$ cat src/rtl/led_pkg.sv
// rtl/led_pkg.sv - shared widths, level type and helpers for the LED fade/PWM stage
package led_pkg;

    localparam int N_LEDS   = 8;
    localparam int PWM_BITS = 4;
    localparam int PWM_MAX  = (1 << PWM_BITS) - 1;
    localparam int PWM_LAST = PWM_MAX - 1;

    typedef logic [PWM_BITS-1:0] lvl_t;

    // Afterglow steps down one level and parks at zero instead of wrapping to full.
    function automatic lvl_t sat_dec(input lvl_t v);
        return (v == '0) ? '0 : v - lvl_t'(1);
    endfunction

endpackage

$ cat src/rtl/led_fade_channel.sv
// rtl/led_fade_channel.sv - one LED channel: level register, fade update and PWM compare
module led_fade_channel
    import led_pkg::*;
(
    input  logic clk,
    input  logic rst,
    input  logic boundary,
    input  logic decay_due,
    input  logic led,
    input  lvl_t brightness,
    input  logic en_fade,
    input  lvl_t pwm_cnt_next,
    output logic pwm
);

    lvl_t lvl;
    lvl_t lvl_next;

    always_comb begin
        lvl_next = lvl;
        if (boundary) begin
            if (led) begin
                lvl_next = brightness;
            end else if (!en_fade) begin
                lvl_next = '0;
            end else if (decay_due) begin
                lvl_next = sat_dec(lvl);
            end
        end
    end

    // Compare against the next count so the registered output lines up with it.
    always_ff @(posedge clk or posedge rst) begin
        if (rst) begin
            lvl <= '0;
            pwm <= 1'b0;
        end else begin
            lvl <= lvl_next;
            pwm <= (pwm_cnt_next < lvl_next);
        end
    end

endmodule

$ cat src/rtl/led_fade_pwm.sv
// rtl/led_fade_pwm.sv - per-LED PWM brightness with optional afterglow decay
module led_fade_pwm
    import led_pkg::*;
#(
    parameter int DECAY_DIV = 1024
) (
    input  logic              clk,
    input  logic              rst,
    input  logic [N_LEDS-1:0] leds_in,
    input  lvl_t              brightness,
    input  logic              en_fade,
    output logic [N_LEDS-1:0] pwm_out,
    output logic              frame_start
);

    localparam int DW = (DECAY_DIV > 1) ? $clog2(DECAY_DIV) : 1;

    if (DECAY_DIV < PWM_MAX) begin : g_div_check
        $error("led_fade_pwm: DECAY_DIV must be at least one PWM frame long");
    end

    lvl_t          pwm_cnt;
    lvl_t          pwm_cnt_next;
    logic          boundary;
    logic [DW-1:0] decay_cnt;
    logic [DW-1:0] decay_cnt_next;
    logic          decay_wrap;
    logic          decay_pend;
    logic          decay_pend_next;
    logic          decay_due;

    always_comb begin
        boundary       = (pwm_cnt == lvl_t'(PWM_LAST));
        pwm_cnt_next   = boundary ? '0 : pwm_cnt + lvl_t'(1);
        decay_wrap     = (decay_cnt == DW'(DECAY_DIV - 1));
        decay_cnt_next = decay_wrap ? '0 : decay_cnt + DW'(1);
        // A wrap landing on a boundary is consumed right there, never left pending.
        decay_due       = boundary && (decay_pend || decay_wrap);
        decay_pend_next = decay_pend;
        if (decay_due) begin
            decay_pend_next = 1'b0;
        end else if (decay_wrap) begin
            decay_pend_next = 1'b1;
        end
    end

    always_ff @(posedge clk or posedge rst) begin
        if (rst) begin
            pwm_cnt     <= '0;
            decay_cnt   <= '0;
            decay_pend  <= 1'b0;
            frame_start <= 1'b0;
        end else begin
            pwm_cnt     <= pwm_cnt_next;
            decay_cnt   <= decay_cnt_next;
            decay_pend  <= decay_pend_next;
            frame_start <= (pwm_cnt_next == '0);
        end
    end

    for (genvar i = 0; i < N_LEDS; i++) begin : g_ch
        led_fade_channel u_ch (
            .clk          (clk),
            .rst          (rst),
            .boundary     (boundary),
            .decay_due    (decay_due),
            .led          (leds_in[i]),
            .brightness   (brightness),
            .en_fade      (en_fade),
            .pwm_cnt_next (pwm_cnt_next),
            .pwm          (pwm_out[i])
        );
    end

endmodule

$ cat config.mk
export PLATFORM = asap7
export DESIGN_NAME = led_fade_pwm
export DESIGN_NICKNAME = d
export VERILOG_FILES = /design/src/rtl/led_pkg.sv /design/src/rtl/led_fade_channel.sv /design/src/rtl/led_fade_pwm.sv
export SDC_FILE = /design/constraint.sdc
export NUM_CORES = 1
export LEC_CHECK = 0
export BUFFER_PORTS_ARGS = -buffer_cell BUFx2_ASAP7_75t_R
export CORE_MARGIN = 1
export CORE_UTILIZATION = 25
export CORNER = BC
export CTS_BUF_LIST = BUFx4_ASAP7_75t_R
export CTS_CLUSTER_SIZE = 12
export DETAILED_ROUTE_END_ITERATION = 8
export HOLD_SLACK_MARGIN = 2.0
export MAX_ROUTING_LAYER = M5
export PLACE_DENSITY = 0.4
export SYNTH_ARGS = -nofsm -noshare
export SYNTH_HDL_FRONTEND = slang
export SYNTH_SLANG_ARGS = --single-unit
$ cat constraint.sdc
# times in ps, capacitances in fF
create_clock -name clk -period 590 [get_ports clk]
set_input_delay 88.5 -clock clk [delete_from_list [all_inputs] [get_ports clk]]
set_output_delay 88.5 -clock clk [all_outputs]
set_load 1 [all_outputs]
==> results.ini, run 1 <==
[status]
outcome=finished, final reports clean

[job]
max_cap_violations=0

[worst_setup_path]
critPathMaxFanout=38
worst_setup_path_start_kind=flop
critical_path.endpoint_type=flop
cp_data_arrival_time_ps=392
rrSetupSlack_ps=246
required_ps=638
timing.setup.critical_path_class=flop to flop
r2r_cells=8

[floorplan]
fp.dieArea_um2=302
num_rows=56
floorplan.die.width_um=17.4
floorplan.initialDensity=0.255
die_h_um=17.4
boundaryPins=24
fp.coreArea_um2=232

[clock_network]
clk_transition_reported_paths_ps=27
tritoncts=built
cts.repair_timing.setup_buffer_count=0
cts.htree.levels=2
root_buffer=BUFx4_ASAP7_75t_R
numClockSinks=56
cts_made_buffers=5
holdBufCountCts=0
cts-root-to-sink-buffers=2
clock_latency_ps=48
post_cts.resized_instances=0

[routing]
avgViaCountPerCell=7.27
via_count=4398
drt.antenna.violating_nets=0
drc=0
detail_route.iter0.violations=258
routedWlPerCell_um=2.32
wirelength_mm=1.40
detail_route.first_pass.iterations=4

[cells_and_area]
drive_above_1_share=0.262
final.fill_count=1086
fin_nets=507
syn_to_final_growth_pct=9.33
n_antenna_cell=0

[worst_hold_path]
hold_class=flop to flop
timing.hold.worst_path_depth=0

[timing]
slew_headroom=0.386
final_period_minus_worst_setup_slack_ps=344
setup_viol_count_final=0
finalWorstSetupSlack_ps=246
final_hold_viol_count=0
slew_violations=0
worstMarginPinSlew_ps=196
setup-tns-final_ps=0
final.setup_skew_ps=3.78
rsz_0062_raised_after_global_routing=no
fin_crit_sh=0.584
fmax_mhz=2900

[power]
ir_drop_uv=1060
power_density_nw_per_um2=4180
p_leak_uw=0.0309

[logic_synthesis]
post_synth_instance_area_um2=59.0
synth_seq_cells=56
synth.yosys.warnings=1
synthCells=445
synth_sequential_area_ratio=0.360
syn-mean-instance-area_um2=0.133
ys_types=40

[grt]
largest_net_degree_at_the_start_of_global_routing=57
via_count_of_the_first_global_routing_pass=4015
grt_pass1_wl_mm=2.18
global_route.usage.total=0.0745
overflow=0

[place]
io_buffer_count=23
dp_worst_setup_slack_ps=249
place_hpwl_um=965
globalplace.congestion=0.599

flip-flops by register name, summed over array words and instances (netlist names):
register       cells
decay_pend         1
pwm_cnt            4
frame_start        1
g_ch.u_ch.lvl     32
g_ch.u_ch.pwm      8
decay_cnt         10
final cells by class:
cell class / instances / area (um2) / share of cell area
inverters: 60 / 2.64 / 0.0409
flip-flops and latches: 56 / 21.2 / 0.329
repair buffers: 24 / 1.76 / 0.0273
multi-input cells: 289 / 32.2 / 0.498
clock inverters: 3 / 0.539 / 0.00836
tie cells: 56 / 2.45 / 0.0379
well taps: 112 / 3.27 / 0.0506
clock buffers: 5 / 0.510 / 0.00790
path summary, 6_finish.rpt:
kind | from | end
min in group asynchronous | rst | g_ch[0].u_ch.lvl[2]$_DFF_PP0_
max | pwm_cnt[0]$_DFF_PP0_ | g_ch[3].u_ch.pwm$_DFF_PP0_
max reg2reg | pwm_cnt[0]$_DFF_PP0_ | g_ch[3].u_ch.pwm$_DFF_PP0_
max in group asynchronous | rst | g_ch[6].u_ch.lvl[1]$_DFF_PP0_
min reg2reg | decay_cnt[0]$_DFF_PP0_ | decay_cnt[0]$_DFF_PP0_
min | decay_cnt[0]$_DFF_PP0_ | decay_cnt[0]$_DFF_PP0_
critical path, stage by stage, from the launching register on:
cell and delay, ps:
DFFASRHQNx1_ASAP7_75t_R 82, INVx1_ASAP7_75t_R 12, OR4x1_ASAP7_75t_R 52, BUFx3_ASAP7_75t_R 48, OR4x1_ASAP7_75t_R 39, AO21x1_ASAP7_75t_R 20, OA211x2_ASAP7_75t_R 27, AO222x2_ASAP7_75t_R 30
AO21x1_ASAP7_75t_R 16
synthesized netlist by cell type, drive strengths merged:
master,count,area [um2]
AOI221,3,0.612
XOR2,6,0.962
AND4,10,1.02
AO221,6,0.875
OA22,4,0.583
NAND2,23,2.01
OR5,5,0.583
NAND3,3,0.481
AO211,1,0.233
OR3,20,1.75
OA21,13,1.33
TIEHI,1,0.0437
DFFASRHQN,56,21.2
NOR3,7,1.12
NOR2,12,1.05
AND2,24,2.10
AO222,2,0.350
AOI21,6,0.700
AOI22,2,0.292
OR4,19,1.94
INV,60,2.62
OA31,7,1.53
OA211,10,1.17
MAJ,11,1.44
OR2,12,1.05
AND3,20,1.75
OAI22,3,0.437
AO22,6,0.802
AND5,8,0.933
AO21,18,1.57
OA33,1,0.146
BUF,39,2.99
OAI21,10,1.17
AO33,1,0.146
XNOR2,1,0.160
AO32,13,1.52
OA222,2,0.350
power breakdown:
| group | internal, uW | total [uW] | switching [uW] |
|---|---|---|---|
| registers | 116 | 124 | 8.04 |
| logic | 29.5 | 64.7 | 35.2 |
| clock network | 25.5 | 81.9 | 56.3 |
metal layers:
layer / vias to the layer above / share of wire / GRT usage / wire (um)
M1: 1633 / - / - / -
M4: 22 / 0.063 / 0.0136 / 89
M6: 0 / 0 / - / 0
M3: 232 / 0.50 / 0.117 / 708
M5: 0 / 0.016 / 0.0115 / 23
M2: 2511 / 0.41 / 0.135 / 580
M7: - / 0 / - / 0
layout by cell type (no fill, tap or decap), types with 4 or more instances in the layout:
cell type,count
NOR2x1_ASAP7_75t_R,12
NOR3x1_ASAP7_75t_R,7
OA22x2_ASAP7_75t_R,4
NAND2x1_ASAP7_75t_R,23
OR5x1_ASAP7_75t_R,5
AO221x1_ASAP7_75t_R,6
INVx1_ASAP7_75t_R,59
AO32x1_ASAP7_75t_R,13
OA21x2_ASAP7_75t_R,13
AND4x1_ASAP7_75t_R,10
AND3x1_ASAP7_75t_R,20
OAI21x1_ASAP7_75t_R,10
TIEHIx1_ASAP7_75t_R,56
OR2x2_ASAP7_75t_R,12
DFFASRHQNx1_ASAP7_75t_R,56
MAJx2_ASAP7_75t_R,11
AO21x1_ASAP7_75t_R,18
BUFx4_ASAP7_75t_R,5
AND5x1_ASAP7_75t_R,8
AO22x1_ASAP7_75t_R,5
AOI21x1_ASAP7_75t_R,6
AND2x2_ASAP7_75t_R,24
OA211x2_ASAP7_75t_R,10
XOR2x2_ASAP7_75t_R,6
OR4x1_ASAP7_75t_R,19
OA31x2_ASAP7_75t_R,7
BUFx2_ASAP7_75t_R,23
OR3x1_ASAP7_75t_R,20
stage by stage:
step	power (uW)	instances	hold slack [ps]	util	area, um2
final	270	605	41.4	0.278	64.6
after global routing	281	605	42.4	0.278	64.6
after CTS	273	605	41.2	0.278	64.6
after detailed placement	192	597	43.2	0.274	63.5
after global placement	192	597	42.5	0.274	63.5
after floorplan	183	500	40.4	-	61.5
kinds of logic after synthesis:
logic type	count (synthesis)	share of synthesized area
and+or+nand+nor	163	0.267
AOI/OAI and AO/OA	108	0.234
buffers and inverters	99	0.0951
DFF	56	0.360
adders and majority gates	11	0.0244
xor gates and xnor gates	7	0.0190
other	1	0.000741
Note: power is estimated with default switching activity, not from simulation.
==> run 2: changes to the inputs <==
Clock period 590 ps to 355 ps, I/O delays scaled along.
==> run 2 against run 1 <==
Count of clock-buffer cells in the layout rose by 1. Hold slack got worse by 15 ps. Sequential power grew 65%. Sequential share of layout area decreased by 0.46 points. Combinational power rose by 67%. Wire length up 0.71%. Via count decreased by 0.75%. Fmax rose by 12%. Total power up 65%. Clock power is 61% higher. Core utilization grew 0.40 points. Worst setup slack got worse by 200 ps. Critical path type unchanged. Critical endpoint is now g_ch[7].u_ch.pwm$_DFF_PP0_. Largest cell class unchanged. Highest routed layer unchanged.
==> results.ini, run 2 (synthesis results as in run 1) <==
[clock_network]
numClockSinks=56
clock_latency_ps=48
cts.htree.levels=2
cts.repair_timing.setup_buffer_count=0
clk_transition_reported_paths_ps=24
post_cts.resized_instances=0
holdBufCountCts=0
cts-root-to-sink-buffers=2
tritoncts=built
root_buffer=BUFx4_ASAP7_75t_R
cts_made_buffers=5

[worst_setup_path]
reg2reg_to=g_ch[7].u_ch.pwm$_DFF_PP0_
required_ps=400
worst_setup_path_start_kind=flop
timing.setup.critical_path_class=flop to flop
critical_path.endpoint_type=flop
rrSetupSlack_ps=48
critPathMaxFanout=17
cp_data_arrival_time_ps=353
r2r_cells=8
origin_of_the_critical_flop_to_flop_path=decay_cnt[0]$_DFF_PP0_

[routing]
wl_m2_um=606
drc=0
drt.antenna.violating_nets=0
m3_wirelength_um=711
via_count=4365
detailroute.wirelength.m4_um=70
routedWlPerCell_um=2.29
avgViaCountPerCell=7.07
detail_route.first_pass.iterations=3
detail_route.iter0.violations=167
wirelength_mm=1.41

[cells_and_area]
final_common_cell=INVx1_ASAP7_75t_R
syn_to_final_growth_pct=10.9
reg.largest.list=g_ch.u_ch.lvl x32, decay_cnt x10, g_ch.u_ch.pwm x8
n_antenna_cell=0
finalCoreUtilization=0.282
drive_above_1_share=0.279
max_ffs_per_register=32
top_register=g_ch.u_ch.lvl
commonest_cells_after_routing_fill_and_taps_aside=59 x INVx1_ASAP7_75t_R, 56 x DFFASRHQNx1_ASAP7_75t_R, 56 x TIEHIx1_ASAP7_75t_R
design_area_um2=65.5
fin_nets=519

[timing]
final.hold.worst_slack_ps=26.3
slew_violations=0
rsz_0062_raised_after_global_routing=no
worstMarginPinSlew_ps=192
final.setup_skew_ps=4.41
final_period_minus_worst_setup_slack_ps=307
fin_crit_sh=0.866
setup-tns-final_ps=0
slew_headroom=0.399
final_hold_viol_count=0
setup_viol_count_final=0
fmax_mhz=3250

[status]
outcome=finished, final reports clean

[power]
total_switching_power_uw=159
combPwrFrac=0.242
p_leak_uw=0.0328
power.clock.fraction=0.297
power_density_nw_per_um2=6800
sequentialPowerShare=0.461
internal_dissipation_uw=287
power.switching_fraction=0.357
ir_drop_uv=1640

[job]
max_cap_violations=0

[place]
globalplace.congestion=0.597
place_hpwl_um=992
io_buffer_count=23
placement.cell_area_um2=64.7

[floorplan]
floorplan.die.width_um=17.4
floorplan.initialDensity=0.255
boundaryPins=24
fp.dieArea_um2=302
die_h_um=17.4
num_rows=56
fp.coreArea_um2=232

[grt]
via_count_of_the_first_global_routing_pass=3969
overflow=0
largest_net_degree_at_the_start_of_global_routing=57
grt_pass1_wl_mm=2.12
global_route.usage.total=0.0736

[worst_hold_path]
hold_end=g_ch[3].u_ch.lvl[3]$_DFF_PP0_
timing.hold.worst_path_depth=2
timing.hold.worst.start=leds_in[3]
hold_class=primary input to flop

## run 2: cell count changes in the layout (fill, tap and decap cells not counted), sizes merged
cell,before,now
BUF,29,42
CKINVDC,1,0
## run 2: through the flow
stage          worst slack (ps)  total power [uW]  std cells
3_5_place_dp               52.0               319        609
2_1_floorplan              87.6               304        500
3_3_place_gp               55.0               319        609
4_1_cts                    47.7               450        617
5_1_grt                    41.7               464        617
6_report                   47.6               446        617
## run 2: routing by layer
| metal | GRT usage | vias to the layer above | share of wire |
|---|---|---|---|
| M3 | 0.117 | 175 | 0.50 |
| M1 | - | 1657 | - |
| M7 | - | - | 0 |
| M2 | 0.133 | 2515 | 0.43 |
| M4 | 0.0126 | 18 | 0.050 |
| M5 | 0.0122 | 0 | 0.016 |
| M6 | - | 0 | 0 |
## run 2: worst max-delay path, cell delays in order, from the launching register on
cell and delay (ps):
DFFASRHQNx1_ASAP7_75t_R 58, OR4x1_ASAP7_75t_R 48, OA31x2_ASAP7_75t_R 43, BUFx3_ASAP7_75t_R 30
OR4x1_ASAP7_75t_R 30, AO33x2_ASAP7_75t_R 31, OA22x2_ASAP7_75t_R 21, MAJx2_ASAP7_75t_R 22
MAJx2_ASAP7_75t_R 20
## run 2: power by group through the flow
stage          registers, uW  clock network [uW]  logic (uW)
6_report                 205                 132         108
5_1_grt                  207                 144         114
4_1_cts                  205                 136         108
3_5_place_dp             211                   0         108
3_3_place_gp             211                   0         108
2_1_floorplan            209                   0        94.8
## run 2: final cells by class
| type | instances | area (um2) |
|---|---|---|
| timing repair buffer | 36 | 2.93 |
| clock buffer | 6 | 0.612 |
| inverter | 60 | 2.64 |
| tap | 112 | 3.27 |
| multi-input combinational | 289 | 32.2 |
| tie | 56 | 2.45 |
| clock inverter | 2 | 0.190 |
| fill | 1104 | 166 |
| sequential | 56 | 21.2 |
## run 2: worst max-delay path by stage
| stage | from | to | slack, ps | cells past startpoint |
|---|---|---|---|---|
| global placement | decay_cnt[0]$_DFF_PP0_ | g_ch[7].u_ch.pwm$_DFF_PP0_ | 55 | 8 |
| floorplan | decay_cnt[0]$_DFF_PP0_ | g_ch[0].u_ch.pwm$_DFF_PP0_ | 88 | 9 |
| finish | decay_cnt[0]$_DFF_PP0_ | g_ch[7].u_ch.pwm$_DFF_PP0_ | 48 | 8 |
| global route | decay_cnt[0]$_DFF_PP0_ | g_ch[7].u_ch.pwm$_DFF_PP0_ | 42 | 8 |
| CTS | decay_cnt[0]$_DFF_PP0_ | g_ch[7].u_ch.pwm$_DFF_PP0_ | 48 | 8 |
| detailed placement | decay_cnt[0]$_DFF_PP0_ | g_ch[7].u_ch.pwm$_DFF_PP0_ | 52 | 8 |
==> run 3: changes to the inputs <==
Clock period 355 ps to 310 ps, I/O delays scaled along.
==> run 3 against run 2 <==
Critical path depth is the same. Clock skew is 0.17 ps lower. Hold slack got worse by 7.8 ps. Critical endpoint unchanged. Combinational power is 14% higher. Fmax grew 9.6%.
==> results.ini, run 3 (synthesis results as in run 1) <==
[clock_network]
clk_transition_reported_paths_ps=25
root_buffer=BUFx4_ASAP7_75t_R
numClockSinks=56
holdBufCountCts=0
tritoncts=built
clock_latency_ps=48
cts.htree.levels=2
cts-root-to-sink-buffers=2
post_cts.resized_instances=0
cts.repair_timing.setup_buffer_count=0
cts_made_buffers=5

[worst_hold_path]
hold_class=primary input to flop
timing.hold.worst_path_depth=2

[floorplan]
fp.dieArea_um2=302
floorplan.initialDensity=0.255
floorplan.die.width_um=17.4
boundaryPins=24
fp.coreArea_um2=232
die_h_um=17.4
num_rows=56

[grt]
largest_net_degree_at_the_start_of_global_routing=57
via_count_of_the_first_global_routing_pass=4133
overflow=0
grt_pass1_wl_mm=2.18
global_route.usage.total=0.0750

[timing]
setup-tns-final_ps=0
fmax_mhz=3570
final.setup_skew_ps=4.23
fin_crit_sh=0.905
rsz_0062_raised_after_global_routing=no
final_period_minus_worst_setup_slack_ps=280
slew_violations=0
worstMarginPinSlew_ps=191
final_hold_viol_count=0
final.hold.worst_slack_ps=18.5
setup_viol_count_final=0
slew_headroom=0.403

[worst_setup_path]
reg2reg_to=g_ch[7].u_ch.pwm$_DFF_PP0_
required_ps=354
critical_path.endpoint_type=flop
critPathMaxFanout=17
worst_setup_path_start_kind=flop
critical_path_cell_list=OR4x1 -> OA31x2 -> BUFx6f -> OR4x1 -> AO33x2 -> OA22x2 -> MAJx2 -> MAJx2
rrSetupSlack_ps=30
cpMaxStageDelayCell=DFFASRHQNx1_ASAP7_75t_R
crit_start=decay_cnt[4]$_DFF_PP0_
critical-path-max-stage-delay_ps=55
timing.critical_path.depth=8
critPathTopFamily=compound AO/OA/AOI/OAI gates
path_buf_inv=1
critical_path.endpoint=g_ch[7].u_ch.pwm$_DFF_PP0_
origin_of_the_critical_flop_to_flop_path=decay_cnt[4]$_DFF_PP0_
r2r_cells=8
cp_data_arrival_time_ps=324
timing.setup.critical_path_class=flop to flop

[cells_and_area]
drive_above_1_share=0.275
syn_to_final_growth_pct=10.4
top_register=g_ch.u_ch.lvl
commonest_cells_after_routing_fill_and_taps_aside=59 x INVx1_ASAP7_75t_R, 56 x DFFASRHQNx1_ASAP7_75t_R, 56 x TIEHIx1_ASAP7_75t_R
fin_nets=516
n_antenna_cell=0
max_ffs_per_register=32
reg.largest.list=g_ch.u_ch.lvl x32, decay_cnt x10, g_ch.u_ch.pwm x8
final_common_cell=INVx1_ASAP7_75t_R
finalCoreUtilization=0.281

[power]
power_density_nw_per_um2=7610
total_switching_power_uw=177
sequentialPowerShare=0.474
power.clock.fraction=0.277
internal_dissipation_uw=320
power.switching_fraction=0.356
ir_drop_uv=2070
p_leak_uw=0.0325
combPwrFrac=0.249

[routing]
routedWlPerCell_um=2.31
detail_route.iter0.violations=115
via_count=4400
drc=0
wirelength_mm=1.42
avgViaCountPerCell=7.17
detail_route.first_pass.iterations=4
drt.antenna.violating_nets=0

[place]
io_buffer_count=23
place_hpwl_um=986
globalplace.congestion=0.589

[status]
outcome=finished, final reports clean

[job]
max_cap_violations=0

## run 3: changes by cell type in the layout (fill, tap and decap cells not counted), sizes merged
cell	previous run	this run
INV	62	63
BUF	42	38
## run 3: worst min-delay path by stage
stage                           start  slack, ps                             to
2_1_floorplan  decay_cnt[0]$_DFF_PP0_         40         decay_cnt[0]$_DFF_PP0_
3_3_place_gp   decay_cnt[0]$_DFF_PP0_         42         decay_cnt[0]$_DFF_PP0_
3_5_place_dp   decay_cnt[0]$_DFF_PP0_         43         decay_cnt[0]$_DFF_PP0_
4_1_cts                    leds_in[3]         17  g_ch[3].u_ch.lvl[3]$_DFF_PP0_
5_1_grt                    leds_in[3]         16  g_ch[3].u_ch.lvl[3]$_DFF_PP0_
6_report                   leds_in[1]         19  g_ch[1].u_ch.lvl[3]$_DFF_PP0_
## run 3: cell type report
type                            instances  area [um2]
Fill cell                            1069         167
Multi-Input combinational cell        289        32.2
Sequential cell                        56        21.2
Tap cell                              112        3.27
Timing Repair Buffer                   33        2.73
Inverter                               60        2.64
Tie cell                               56        2.45
Clock buffer                            5       0.510
Clock inverter                          3       0.190
## run 3: power by group through the flow
stage	logic, uW	registers, uW	clock network [uW]
after floorplan	109	239	0
after global placement	124	242	0
after detailed placement	124	241	0
after CTS	124	235	144
after global routing	130	237	151
final	123	235	137
## run 3: worst register-to-register path: stages (launching register included)
cell	delay [ps]
DFFASRHQNx1_ASAP7_75t_R	55
OR4x1_ASAP7_75t_R	39
OA31x2_ASAP7_75t_R	31
BUFx6f_ASAP7_75t_R	28
OR4x1_ASAP7_75t_R	32
AO33x2_ASAP7_75t_R	31
OA22x2_ASAP7_75t_R	21
MAJx2_ASAP7_75t_R	22
MAJx2_ASAP7_75t_R	20
## run 3: layer usage
metal  routed length (um)  track usage  vias up  part of all wire
M7                      0            -        -                 0
M6                      0            -        0                 0
M5                     30       0.0140        0             0.021
M4                     65       0.0110       23             0.046
M3                    720        0.121      167              0.51
M2                    604        0.133     2559              0.43
M1                      -            -     1651                 -
## run 3: per-stage QoR
| step | setup WS [ps] | total power, uW | area [um2] | cells |
|---|---|---|---|---|
| after floorplan | 42.6 | 348 | 61.5 | 500 |
| after global placement | 35.4 | 365 | 64.5 | 606 |
| after detailed placement | 31.7 | 365 | 64.5 | 606 |
| after CTS | 29.1 | 503 | 65.2 | 614 |
| after global routing | 21.3 | 518 | 65.2 | 614 |
| final | 29.6 | 496 | 65.2 | 614 |
